--- src/rtl/stdio_arbiter.sv ---
// Round-robin arbiter sharing one stdio consumer between N producers.
// Each grant covers at most BURST words; winning words land in a one-entry output stage tagged with their source.
module stdio_arbiter #(
    parameter int N     = 2,
    parameter int BURST = 4
) (
    input  logic                 clk_i,
    input  logic                 rst_ni,
    input  logic [N-1:0]         stdin_val,
    input  logic [N-1:0][15:0]   stdin_data,
    output logic [N-1:0]         stdin_rdy,
    output logic                 stdout_val,
    output logic [15:0]          stdout_data,
    input  logic                 stdout_rdy,
    output logic [$clog2(N)-1:0] src_o
);
    localparam int W  = $clog2(N);
    localparam int CW = $clog2(BURST + 1);

    typedef enum logic {IDLE, GRANT} state_t;

    state_t        state_reg, state_next;
    logic [W-1:0]  owner_reg, owner_next;
    logic [W-1:0]  ptr_reg, ptr_next;
    logic [CW-1:0] cnt_reg, cnt_next, cnt_inc;
    logic          val_reg, val_next;
    logic [15:0]   data_reg, data_next;
    logic [W-1:0]  src_reg, src_next;

    logic          can_load;
    logic          owner_val;
    logic          xfer;
    logic [N-1:0]  rot_req;
    logic [W-1:0]  rot_idx [N];
    logic [W-1:0]  sel;

    // Explicit mod N keeps indices in range for non-power-of-2 N.
    function automatic logic [W-1:0] wrap_add(input logic [W-1:0] a, input int unsigned b);
        int unsigned s;
        s = (32'(a) + b) % 32'(N);
        return W'(s);
    endfunction

    // rot_req[0] is the producer at ptr, rot_req[1] the next one, and so on.
    generate
        for (genvar gi = 0; gi < N; gi++) begin : g_rot
            assign rot_idx[gi] = wrap_add(ptr_reg, gi);
            assign rot_req[gi] = stdin_val[rot_idx[gi]];
        end
    endgenerate

    always_comb begin
        sel = ptr_reg;
        for (int k = N - 1; k >= 0; k--) begin
            if (rot_req[k]) sel = rot_idx[k];
        end
    end

    assign can_load  = ~val_reg | stdout_rdy;
    assign owner_val = stdin_val[owner_reg];
    assign xfer      = (state_reg == GRANT) && can_load && owner_val;

    always_ff @(posedge clk_i) begin
        if (!rst_ni) begin
            state_reg <= IDLE;
            owner_reg <= '0;
            ptr_reg   <= '0;
            cnt_reg   <= '0;
            val_reg   <= 1'b0;
            data_reg  <= 16'h0000;
            src_reg   <= '0;
        end else begin
            state_reg <= state_next;
            owner_reg <= owner_next;
            ptr_reg   <= ptr_next;
            cnt_reg   <= cnt_next;
            val_reg   <= val_next;
            data_reg  <= data_next;
            src_reg   <= src_next;
        end
    end

    always_comb begin
        state_next = state_reg;
        owner_next = owner_reg;
        ptr_next   = ptr_reg;
        cnt_next   = cnt_reg;
        val_next   = val_reg;
        data_next  = data_reg;
        src_next   = src_reg;
        cnt_inc    = cnt_reg + 1'b1;

        // A consumed word empties the stage unless a new one replaces it this cycle.
        if (stdout_rdy) val_next = 1'b0;
        if (xfer) begin
            val_next  = 1'b1;
            data_next = stdin_data[owner_reg];
            src_next  = owner_reg;
            cnt_next  = cnt_inc;
        end

        case (state_reg)
            IDLE: begin
                if (|stdin_val) begin
                    owner_next = sel;
                    cnt_next   = '0;
                    state_next = GRANT;
                end
            end
            GRANT: begin
                // A stalled output (can_load low) pins the grant in place.
                if ((xfer && (cnt_inc == CW'(BURST))) || (can_load && !owner_val)) begin
                    state_next = IDLE;
                    ptr_next   = wrap_add(owner_reg, 1);
                end
            end
            default: state_next = IDLE;
        endcase
    end

    always_comb begin
        stdin_rdy = '0;
        if (state_reg == GRANT) stdin_rdy[owner_reg] = can_load;
    end

    assign stdout_val  = val_reg;
    assign stdout_data = data_reg;
    assign src_o       = src_reg;

endmodule

--- config.mk ---
export PLATFORM = asap7
export DESIGN_NAME = stdio_arbiter
export DESIGN_NICKNAME = d
export VERILOG_FILES = /design/src/rtl/stdio_arbiter.sv
export SDC_FILE = /design/constraint.sdc
export NUM_CORES = 1
export LEC_CHECK = 0
export ABC_AREA = 1
export BUFFER_PORTS_ARGS = -buffer_cell BUFx2_ASAP7_75t_R
export CAP_MARGIN = 20
export CORE_MARGIN = 1.5
export CORE_UTILIZATION = 30
export CORNER = BC
export CTS_BUF_LIST = BUFx8_ASAP7_75t_R
export DETAILED_ROUTE_END_ITERATION = 6
export PLACE_DENSITY = 0.62
export SYNTH_ARGS = -nofsm -noshare
export SYNTH_HDL_FRONTEND = slang
export SYNTH_SLANG_ARGS = --single-unit
--- constraint.sdc ---
# times in ps, capacitances in fF
create_clock -name clk_i -period 300 [get_ports clk_i]
set_clock_uncertainty 15 [all_clocks]
set_input_delay 30 -clock clk_i [delete_from_list [all_inputs] [get_ports clk_i]]
set_output_delay 30 -clock clk_i [all_outputs]
set_load 1 [all_outputs]
* Yosys cells after proc, flatten, opt, wreduce, memory -nomap -nowiden
Cells that the tools add are included.
** Word-level totals
- Output and inout bits :: 20
- Bits of input ports :: 37
- Register bits after elaboration :: 24
- Logic and storage cells :: 51
** Cells by class
- $lt $le $gt $ge :: 4
- Bitwise operators :: 4
- Add/sub/neg operators :: 3
- Multiplexer cells :: 21
- Reduce and logical (&&, ||, !) cells :: 11
- Eq/ne operators :: 1
** Operator list (count)
- 16-bit 2-to-1 mux :: 2
- 1-bit 2-to-1 mux :: 13
- 3-bit 2-to-1 mux :: 3
- 1-bit by 2-bit < comparator with 1-bit output, second input constant :: 3
- 1-bit logical AND :: 5
- 2-bit AND reduction :: 2
- 3-bit by 1-bit adder with 3-bit output, second input constant :: 1
- 3-bit equality test, second input constant :: 1
- 1-bit adder, second input constant :: 2
- 2-bit bitwise AND :: 1
- 2-bit 2-to-1 mux :: 1
- 1-bit inverter :: 2
- 1-bit case mux with 2 select lines :: 1
- 2-bit nonzero test :: 1
- 2-bit OR reduction :: 1
- 1-bit demux with 1-bit select :: 1
- 1-bit greater-or-equal comparator, second input constant :: 1
- 1-bit zero test :: 1
- 1-bit logical OR :: 1
- 1-bit OR :: 1

* Depth between registers and ports, before layout
Gate-level depths: netlist (run 1).
- Depth after elaboration :: 8
- Depth in mapped cells :: 7
- Mapped depth without buffers :: 6

* Least setup slack after synthesis (run 1)
Ideal clock, no wire load.
- Path kind :: register to register
- Start :: register owner_reg
- End :: register cnt_reg[2]
- Stages on the path, launching flop included :: 8
- Period minus slack after synthesis :: 178.7 ps
- Setup time :: 14.5 ps
- Path slack :: 121.3 ps
- Path buffers :: 1
- Arrival :: 149.2 ps
- Required time :: 270.5 ps
- Cells stage by stage :: DFFHQNx1 -> INVx4 -> NAND2x2 -> NAND2x2 -> NOR2x2 -> BUFx12f -> OAI21x1 -> AOI21x1
** Between the ends
- Word-level cells in the longest chain between the ends :: 6
** Ends and longest elaborated chain
- start, declared :: RTL line 23 : logic [W-1:0] owner_reg, owner_next;
- start signal, assigned :: RTL line 74 : owner_reg <= owner_next;
- 1-bit 2-to-1 mux (not written as such) * (2 in series) :: RTL line 60 : assign owner_val = stdin_val[owner_reg];
- 1-bit logical AND * :: RTL line 61 : assign xfer = (state_reg == GRANT) && can_load && owner_val;
- 3-bit 2-to-1 mux * :: RTL line 95 : if (xfer) begin
- 3-bit 2-to-1 mux :: RTL line 104 : if (|stdin_val) begin
- 3-bit 2-to-1 mux * :: RTL line 102 : case (state_reg)
- end signal, assigned :: RTL line 76 : cnt_reg <= cnt_next;
- end, declared :: RTL line 25 : logic [CW-1:0] cnt_reg, cnt_next, cnt_inc;
Every way passes the cells marked *; elsewhere a longest branch is shown, timed or not. The select of a mux whose other input is x is not followed.
A chain may end at the register's enable or synchronous reset.

* Final worst setup path (run 1)
- Start :: register owner_reg
- End :: register data_reg[1] (netlist: stdout_data[1])
** Between the ends
- Word-level cells in the longest chain between the ends :: 3
- Elaborated cells between the ends (all ways) :: 5
- Classes of those cells :: mux: 4; reduce/logical: 1
** Ends and longest elaborated chain
- 1-bit 2-to-1 mux (not written as such) (2 in series) :: RTL line 60
- 1-bit logical AND :: RTL line 61
- end signal, assigned :: RTL line 78 : data_reg <= data_next;
- end, declared :: RTL line 27 : logic [15:0] data_reg, data_next;
Parallel ways exist; a longest one is shown, timed or not. The select of a mux whose other input is x is not followed.

==> results of run 1 <==
-- area by class of cell --
| type | count | share of cell area [%] |
|---|---|---|
| Inverter | 29 | 5.03 |
| Tap cell | 60 | 6.49 |
| Timing Repair Buffer | 62 | 17.4 |
| Clock inverter | 1 | 0.271 |
| Sequential cell | 24 | 26.0 |
| Multi-Input combinational cell | 118 | 42.9 |
| Clock buffer | 3 | 1.95 |
-- logic make-up after synthesis --
group | count (synthesis) | share of synthesized area [%]
buffers and inverters | 36 | 10.4
AO/OA/AOI/OAI | 46 | 23.4
AND/OR/NAND/NOR | 71 | 31.5
XOR/XNOR | 1 | 0.844
flip-flops | 24 | 33.8
-- worst max-delay path, delay by kind of cell (launching register included) --
family / cells / cell delay, ps
simple gates: 4 / 75
buf+inv: 2 / 42
flops: 1 / 70
compound gates: 1 / 11
-- per-stage QoR --
stage,worst slack (ps),power [mW],instances
2_1_floorplan,121,0.204,178
5_1_grt,53.9,0.321,297
4_1_cts,65.4,0.312,295
6_report,64.3,0.310,297
3_3_place_gp,64.0,0.225,290
3_5_place_dp,62.6,0.225,290
-- cell usage after synthesis (all sizes together) --
| cell | instances |
|---|---|
| INV | 29 |
| AO21 | 18 |
| OAI22 | 1 |
| AND3 | 1 |
| DFFHQN | 24 |
| XOR2 | 1 |
| NOR3 | 2 |
| NAND2 | 43 |
| OA21 | 1 |
| AOI21 | 19 |
| NOR2 | 9 |
| BUF | 7 |
| AND2 | 16 |
| OAI21 | 7 |
-- per-layer routing --
layer / track usage, % / wire length (µm)
M2: 9.14 / 169
M3: 7.73 / 181
M4: 1.44 / 33
M5: 3.00 / 51
M6: 0 / 0
M7: 0 / 0
-- placed cells by master, fill, tap and decap left out, types with 3 or more instances in the layout --
master and instances:
OAI21x1 7, AOI21x1 19, AO21x1 18, INVx2 3, INVx1 25, NAND2x1 41, DFFHQNx1 24, NOR2x1 8
AND2x2 16, BUFx8 3, BUFx2 59
-- path summary, 6_finish.rpt --
kind	start	end	slack, ps	cells after the start
worst max-delay path	owner_reg	stdout_data[1]	64	7
worst min-delay path	stdout_rdy	stdout_val	2	3
worst max register to register	owner_reg	stdout_data[1]	64	7
worst min register to register	ptr_reg	ptr_reg	20	1
-- power breakdown --
part | internal (mW) | switching (mW)
sequential | 0.132 | 0.00464
combinational | 0.0400 | 0.0448
clock | 0.0473 | 0.0415
-- what timing repair did --
item,CTS,global route
hold buffers,1,2
endpoints found under the hold margin,1,2
endpoints found under the setup margin,0,0
==> qor.log, run 1 <==
INFO  clock_tree     cts-resized-gates=0
INFO  drt            total_via_count_in_the_routed_design=1476
INFO  logic_synthesis seq_area_frac_synth=33.8%
INFO  logic_synthesis post_synth.cell_area_avg=0.116µm²
INFO  logic_synthesis synth.distinct_cells=21
INFO  drt            post-route-drc-count=0
INFO  drt            detail_route.wirelength=435µm
INFO  hold_path      min-delay-path-class=in -> reg
INFO  finish         final-seq-area=7.00µm²
INFO  power_and_ir_drop power_density=11500nW/µm²
INFO  critical_path  critical-path-top-cell-by-count=NAND2x2
INFO  clock_tree     cts_tree=done
INFO  critical_path  path_max_fanout=19
INFO  critical_path  critical_path.slowest_cell=DFFHQNx1
INFO  logic_synthesis synth.ff_latch_count=24
INFO  clock_tree     cts_sinks=24
INFO  drt            detail_route.wl_per_cell=1.46µm
INFO  sta            timing_worst_slew_pin_value=94.6ps
INFO  drt            drt_iter0_markers=28
INFO  sta            tns=0ps
INFO  outcome        outcome=complete, no violations
INFO  sta            finalWorstPathRequiredPeriod=236ps
INFO  floorplan      placement_rows=30
INFO  floorplan      chipHeight=11.3µm
INFO  floorplan      die_area=128µm²
INFO  global_routing number_of_global_route_vias_before_repair=1586
INFO  critical_path  crit_type=reg -> reg
INFO  finish         final_layout_size_suffix_gt1_share=38.0%
INFO  sta            timing.max_slew.rel_slack=70.4%
INFO  critical_path  worst_stage_delay_on_the_critical_path=71ps
INFO  clock_tree     cts.clk_slew.worst_paths=14ps
INFO  clock_tree     ctsRootBufferMaster=BUFx8
INFO  floorplan      core=66.9µm²
INFO  finish         filler_cell_count=367
INFO  finish         utilization=40.3%
INFO  logic_synthesis area_leader_netlist=DFFHQNx1
INFO  logic_synthesis syn_area=20.7µm²
INFO  sta            setup_viol=0
INFO  place          place_hpwl=362µm
INFO  clock_tree     cts_buffers=3
INFO  finish         final_area=26.9µm²
INFO  sta            finalHoldWorstSlack=2.03ps
INFO  run            timing.max_cap.violations=0
INFO  global_routing global_route.overflow_total=0
INFO  place          placedInstanceArea=26.1µm²
INFO  sta            final_hold_viol_count=0
INFO  global_routing grt_util_all_layers=4.31%
INFO  clock_tree     cts-htree-levels=1
INFO  power_and_ir_drop ir_worst_vdd=2.44mV
INFO  place          routability_congestion_estimate_from_global_placement=0.509
INFO  floorplan      die_span_x=11.3µm
INFO  sta            rsz0062_at_grt=false
INFO  critical_path  crit_path_cell_trace=BUFx6f -> INVx4 -> NAND2x2 -> NAND2x2 -> NOR2x2 -> NAND2x1 -> AOI21x1
INFO  critical_path  crit_path_start_kind=register
INFO  critical_path  crit_arrival=245ps
INFO  logic_synthesis yosys.area.top_type_share=33.8%
INFO  logic_synthesis synthesis.nets=215
INFO  finish         area_of_combinational_cells_with_multiple_inputs=11.6µm²
INFO  drt            final_antenna_net_count=0
INFO  logic_synthesis synthesis.yosys.warnings=1
INFO  floorplan      floorplan.initialDensity=31.0%
INFO  finish         area_delta_synth_final=30.1%
INFO  sta            max_freq=4.24GHz
INFO  drt            post_drt_via_cell_ratio=4.97
INFO  clock_tree     postCtsSetupBuffers=0
INFO  power_and_ir_drop power.static_leakage=16.5nW
INFO  sta            fin_crit_sh=78.6%
INFO  place          port-buffer-count=56
INFO  logic_synthesis synth_area_leaders=DFFHQNx1 34%, NAND2x1 17%, AOI21x1 11%, AO21x1 7.6%, AND2x2 6.8%
INFO  floorplan      ioPinCount=57
INFO  finish         diodes=0
INFO  clock_tree     clk_latency=35ps
INFO  finish         final_net_count=275
INFO  global_routing first_pass_grt_wire_length=695µm
INFO  critical_path  critPathRequiredTime=309ps
INFO  finish         largest_register_ffs=16
INFO  logic_synthesis synth_cells=178
INFO  drt            drtPass1Iterations=2
INFO  critical_path  worst_setup_path_end_kind=register
INFO  clock_tree     max-clock-path-buffers=2
INFO  global_routing grt_max_degree=20
INFO  sta            report.final.slew_viol_count=0
(Power assumes the default switching activity.)
==> run 2, diff against run 1 <==
- PLACE_DENSITY: 0.62 -> 0.63
- clock period: 300 -> 200 ps (I/O delays scaled with it)
==> qor.log, run 2 (synthesized netlist as in run 1, its figures left out) <==
INFO  drt            final_antenna_net_count=0 [unchanged]
INFO  drt            post_drt_via_cell_ratio=5.01 [+0.74%]
INFO  global_routing first_pass_grt_wire_length=692µm [-0.43%]
INFO  global_routing grt_max_degree=21 [+5.0%]
INFO  sta            timing_worst_slew_pin_value=79.3ps [-15.2 ps]
INFO  place          place_hpwl=350µm [-3.5%]
INFO  clock_tree     cts-htree-levels=1 [unchanged]
INFO  critical_path  crit_type=reg -> out
INFO  clock_tree     cts_tree=done
INFO  drt            post-route-drc-count=0 [unchanged]
INFO  clock_tree     cts_buffers=3 [unchanged]
INFO  sta            rsz0062_at_grt=false
INFO  critical_path  crit_path_start_kind=register
INFO  global_routing global_route.overflow_total=0 [unchanged]
INFO  sta            finalWorstPathRequiredPeriod=190ps
INFO  finish         final_net_count=291 [+5.8%]
INFO  outcome        outcome=complete, no violations
INFO  finish         area_delta_synth_final=36.8%
INFO  drt            drtPass1Iterations=2 [unchanged]
INFO  run            timing.max_cap.violations=0 [unchanged]
INFO  floorplan      ioPinCount=57 [unchanged]
INFO  place          numPlacedInstances=293 [+1.0%]
INFO  power_and_ir_drop power.static_leakage=17.7nW [+7.2%]
INFO  clock_tree     ctsRootBufferMaster=BUFx8
INFO  hold_path      min-delay-path-class=in -> reg
INFO  critical_path  path_max_fanout=8 [-11]
INFO  critical_path  worst_setup_path_end_kind=output pin
INFO  global_routing grt_util_all_layers=4.27% [-0.032 points]
INFO  power_and_ir_drop power_density=17200nW/µm² [+50%]
INFO  place          dpl_worst_slack=7.20ps [-55.4 ps]
INFO  floorplan      floorplan.initialDensity=31.0% [unchanged]
INFO  sta            report.final.slew_viol_count=0 [unchanged]
INFO  finish         utilization=42.4% [+2.1 points]
INFO  sta            timing.max_slew.rel_slack=75.2% [+4.8 points]
INFO  floorplan      chipHeight=11.3µm [unchanged]
INFO  clock_tree     max-clock-path-buffers=2 [unchanged]
INFO  place          port-buffer-count=56 [unchanged]
INFO  finish         layout_commonest_cell=BUFx2
INFO  critical_path  critPathRequiredTime=165ps [-144 ps]
INFO  sta            fin_crit_sh=94.8%
INFO  finish         diodes=0 [unchanged]
INFO  sta            tns=0ps [unchanged]
INFO  place          routability_congestion_estimate_from_global_placement=0.495 [-2.7%]
INFO  clock_tree     cts.clk_slew.worst_paths=13ps [about the same]
INFO  drt            detail_route.wirelength=439µm [+0.92%]
INFO  sta            max_freq=5.28GHz
INFO  floorplan      placement_rows=30 [unchanged]
INFO  global_routing number_of_global_route_vias_before_repair=1600 [+0.88%]
INFO  sta            setup_viol=0 [unchanged]
INFO  sta            final_hold_viol_count=0 [unchanged]
INFO  drt            total_via_count_in_the_routed_design=1567 [+6.2%]
INFO  clock_tree     clk_latency=35ps [about the same]
INFO  finish         final_layout_size_suffix_gt1_share=42.3% [+4.3 points]
INFO  sta            finalWorstSetupSlack=10.5ps [-53.8 ps]
INFO  finish         largest_register_ffs=16 [unchanged]
INFO  critical_path  crit_arrival=155ps [-91 ps]
INFO  finish         layout_common_cells=71 x BUFx2, 41 x NAND2x1, 25 x INVx1, 23 x DFFHQNx1, 19 x AOI21x1
INFO  clock_tree     cts_sinks=24 [unchanged]
INFO  floorplan      die_span_x=11.3µm [unchanged]
INFO  drt            detail_route.wl_per_cell=1.40µm [-4.2%]
INFO  power_and_ir_drop ir_worst_vdd=4.33mV [+78%]
INFO  drt            drt_iter0_markers=14 [-50%]
INFO  floorplan      die_area=128µm² [unchanged]
INFO  finish         final_cells=313 [+5.4%]
INFO  floorplan      core=66.9µm² [unchanged]
==> run 2: changes by cell type in the layout (fill, tap and decap cells not counted), sizes merged <==
cell  change
INV       -1
BUF      +17
==> run 2: through the flow <==
step | hold slack [ps] | power, mW | instance area (µm²)
finish | 0.0107 | 0.489 | 28.3
global route | 0.627 | 0.504 | 28.3
CTS | 0.211 | 0.491 | 28.1
detailed placement | 20.2 | 0.340 | 26.4
global placement | 19.8 | 0.340 | 26.4
floorplan | 5.23 | 0.307 | 20.7
==> run 2: area by class of cell <==
cell class / count / area [µm²]
clock buffers: 4 / 0.700
flip-flops and latches: 24 / 7.01
fillers: 376 / 38.6
multi-input cells: 118 / 11.6
repair buffers: 78 / 5.96
well taps: 60 / 1.75
inverters: 29 / 1.36
==> run 2: final timing paths <==
kind	to	cells after the start	slack [ps]	startpoint
setup reg to reg	stdout_val	5	14	state_reg
hold reg to reg	ptr_reg	1	21	ptr_reg
hold / removal	stdout_data[12]	4	0.01	stdin_data[28]
setup / recovery	stdin_rdy[1]	4	10	owner_reg
==> run 2: power breakdown <==
| part | switching (mW) | internal (mW) |
|---|---|---|
| logic | 0.0706 | 0.0668 |
| clock network | 0.0574 | 0.0906 |
| registers | 0.00564 | 0.198 |
| total | 0.134 | 0.355 |
==> run 2: layer usage <==
metal | global-route usage (%) | vias up | wire (µm)
M6 | 0 | 0 | 0
M3 | 8.57 | 70 | 199
M1 | - | 695 | -
M5 | 2.84 | 2 | 47
M4 | 1.09 | 44 | 25
M2 | 8.43 | 756 | 166
M7 | 0 | - | 0
==> run 2: critical path, cell delays in order (launching register included) <==
cell,delay [ps]
DFFHQNx2,51
BUFx6f,19
BUFx3,18
NOR2x1,12
BUFx2,17
==> run 2: timing repair <==
action	4_1_cts	5_1_grt
hold buffers	14	1
resized for setup	1	0
setup endpoints to repair	1	1
hold endpoints to repair	15	1
setup buffers	0	1
==> run 3, diff against run 2 <==
- CORE_UTILIZATION: 30 -> 47
- PLACE_DENSITY: 0.63 -> 0.87
==> qor.log, run 3 (synthesized netlist as in run 1, its figures left out) <==
INFO  power_and_ir_drop power.static_leakage=17.5nW [-1.4%]
INFO  floorplan      chipHeight=9.64µm [-15%]
INFO  sta            finalWorstPathRequiredPeriod=193ps [+3.67 ps]
INFO  outcome        failed_checks=negative hold slack
INFO  finish         final_net_count=290 [-0.34%]
INFO  sta            rsz0062_at_grt=false
INFO  critical_path  crit_path_start_kind=register
INFO  sta            timing_worst_slew_pin_value=74.8ps [-4.52 ps]
INFO  sta            timing.max_slew.rel_slack=76.6% [+1.4 points]
INFO  clock_tree     ctsRootBufferMaster=BUFx8
INFO  drt            detail_route.wirelength=442µm [+0.68%]
INFO  global_routing global_route.overflow_total=0 [unchanged]
INFO  place          routability_congestion_estimate_from_global_placement=0.493 [-0.38%]
INFO  clock_tree     cts.clk_slew.worst_paths=14ps [about the same]
INFO  drt            detail_route.wl_per_cell=1.47µm [+5.0%]
INFO  floorplan      die_area=92.9µm² [-27%]
INFO  critical_path  crit_path_cell_trace=INVx2 -> OAI21x1 -> BUFx3 -> NOR2x1 -> BUFx2
INFO  place          place_hpwl=353µm [+1.0%]
INFO  critical_path  critical_path.top_delay_family=buffers and inverters
INFO  sta            fin_crit_sh=96.6% [+1.8 points]
INFO  clock_tree     cts_sinks=24 [unchanged]
INFO  critical_path  worst_setup_path_end_kind=output pin
INFO  finish         layout_common_cells=69 x BUFx2, 41 x NAND2x1, 25 x INVx1, 23 x DFFHQNx1, 19 x AOI21x1
INFO  critical_path  worst-r2r-setup-slack=14ps [about the same]
INFO  finish         layout_commonest_cell=BUFx2
INFO  drt            routed_m2_length=143µm [-14%]
INFO  sta            finalHoldWorstSlack=-0.583ps [-0.594 ps]
INFO  critical_path  critical_path.slowest_cell=DFFHQNx1
INFO  finish         area_delta_synth_final=34.3%
INFO  drt            route.m3.wl=224µm [+13%]
INFO  sta            report.final.slew_viol_count=0 [unchanged]
INFO  critical_path  path_max_fanout=3 [-5]
INFO  place          port-buffer-count=56 [unchanged]
INFO  floorplan      placement_rows=24 [-20%]
INFO  critical_path  crit_arrival=158ps [+4 ps]
INFO  critical_path  reg2reg_depth=5 [unchanged]
INFO  critical_path  reg2reg_from=owner_reg
INFO  drt            wl_m4=18µm [-28%]
INFO  clock_tree     cts-htree-levels=1 [unchanged]
INFO  power_and_ir_drop ir_worst_vdd=4.08mV [-5.6%]
INFO  sta            tns=0ps [unchanged]
INFO  finish         largest_register_ffs=16 [unchanged]
INFO  critical_path  timing.critical_path.buf_inv=3 [unchanged]
INFO  drt            drtPass1Iterations=2 [unchanged]
INFO  drt            post-route-drc-count=0 [unchanged]
INFO  power_and_ir_drop power_density=17600nW/µm² [+2.1%]
INFO  floorplan      ioPinCount=57 [unchanged]
INFO  clock_tree     cts_buffers=3 [unchanged]
INFO  global_routing number_of_global_route_vias_before_repair=1664 [+4.0%]
INFO  critical_path  launching_element_of_the_worst_setup_path=state_reg
INFO  hold_path      min-delay-path-class=in -> reg
INFO  finish         final_layout_size_suffix_gt1_share=42.1% [-0.23 points]
INFO  floorplan      floorplan.initialDensity=48.5% [+18 points]
INFO  sta            setup_viol=0 [unchanged]
INFO  run            timing.max_cap.violations=0 [unchanged]
INFO  clock_tree     cts_tree=done
INFO  critical_path  worst_stage_delay_on_the_critical_path=46ps [-5 ps]
INFO  critical_path  regToRegEndpoint=stdout_val
INFO  sta            final_hold_viol_count=1 [+1]
INFO  hold_path      hold-path-endpoint=stdout_data[0]
INFO  hold_path      holdPathStages=4 [unchanged]
INFO  floorplan      core=42.7µm² [-36%]
INFO  clock_tree     clk_latency=35ps [about the same]
INFO  outcome        outcome=finished with violations
INFO  critical_path  crit_type=reg -> out
INFO  drt            drt_iter0_markers=24 [+10]
INFO  global_routing grt_max_degree=20 [-4.8%]
INFO  hold_path      min-delay-start=stdin_data[16]
INFO  global_routing first_pass_grt_wire_length=717µm [+3.6%]
INFO  drt            final_antenna_net_count=0 [unchanged]
INFO  clock_tree     max-clock-path-buffers=2 [unchanged]
INFO  sta            max_freq=5.18GHz [-1.9%]
INFO  floorplan      die_span_x=9.64µm [-15%]
INFO  finish         diodes=0 [unchanged]
INFO  drt            post_drt_via_cell_ratio=5.51 [+10%]
INFO  drt            total_via_count_in_the_routed_design=1654 [+5.6%]
INFO  global_routing grt_util_all_layers=6.15% [+1.9 points]
INFO  critical_path  critPathRequiredTime=165ps [about the same]
## run 3: changes by cell type in the layout (fill, tap and decap cells not counted)
cell / before / now
BUFx3: 4 / 7
BUFx6f: 3 / 1
BUFx2: 71 / 69
## run 3: power breakdown
group / internal (mW) / switching (mW)
Combinational: 0.0658 / 0.0709
Sequential: 0.198 / 0.00626
Clock: 0.0906 / 0.0584
## run 3: worst max path at each step
stage / to / slack (ps) / depth (start not counted)
CTS: stdin_rdy[0] / 8 / 4
global route: stdin_rdy[1] / 2 / 5
finish: stdin_rdy[1] / 7 / 5
detailed placement: cnt_reg[1] / 1 / 6
floorplan: cnt_reg[2] / 21 / 7
global placement: stdout_data[0] / 5 / 6
## run 3: tightest hold or removal path, stage by stage
cell	delay, ps
BUFx2	10
AO21x1	14
NAND2x1	10
AOI21x1	7
## run 3: per-layer routing
metal  share of wire [%]  GRT usage (%)  vias to the layer above
M1                     -              -                      694
M2                    32           10.7                      826
M3                    51           13.4                       84
M4                   4.1           1.26                       50
M5                    13           4.58                        0
M6                     0              0                        0
M7                     0              0                        -
## run 3: what timing repair did
item / CTS / global route
hold endpoints to repair: 14 / 0
resized for setup: 1 / 0
hold buffers: 13 / 0
endpoints found under the setup margin: 1 / 0
setup buffers: 1 / 0
## run 3: per-stage QoR
step           instances  cell area [µm²]  util, %  setup WS, ps  total power [mW]
6_report             300             27.8     65.2          6.83             0.490
5_1_grt              300             27.8     65.2          1.98             0.502
4_1_cts              300             27.8     65.2          8.03             0.492
3_5_place_dp         282             26.1     61.1          1.10             0.340
3_3_place_gp         282             26.1     61.1          5.02             0.339
2_1_floorplan        178             20.7        -          21.3             0.307
## run 3: final cells by class
type,instances,area (µm²)
timing repair buffer,77,5.79
inverter,29,1.36
tap,48,1.40
fill,224,14.9
clock buffer,4,0.700
multi-input combinational,118,11.6
sequential,24,7.01
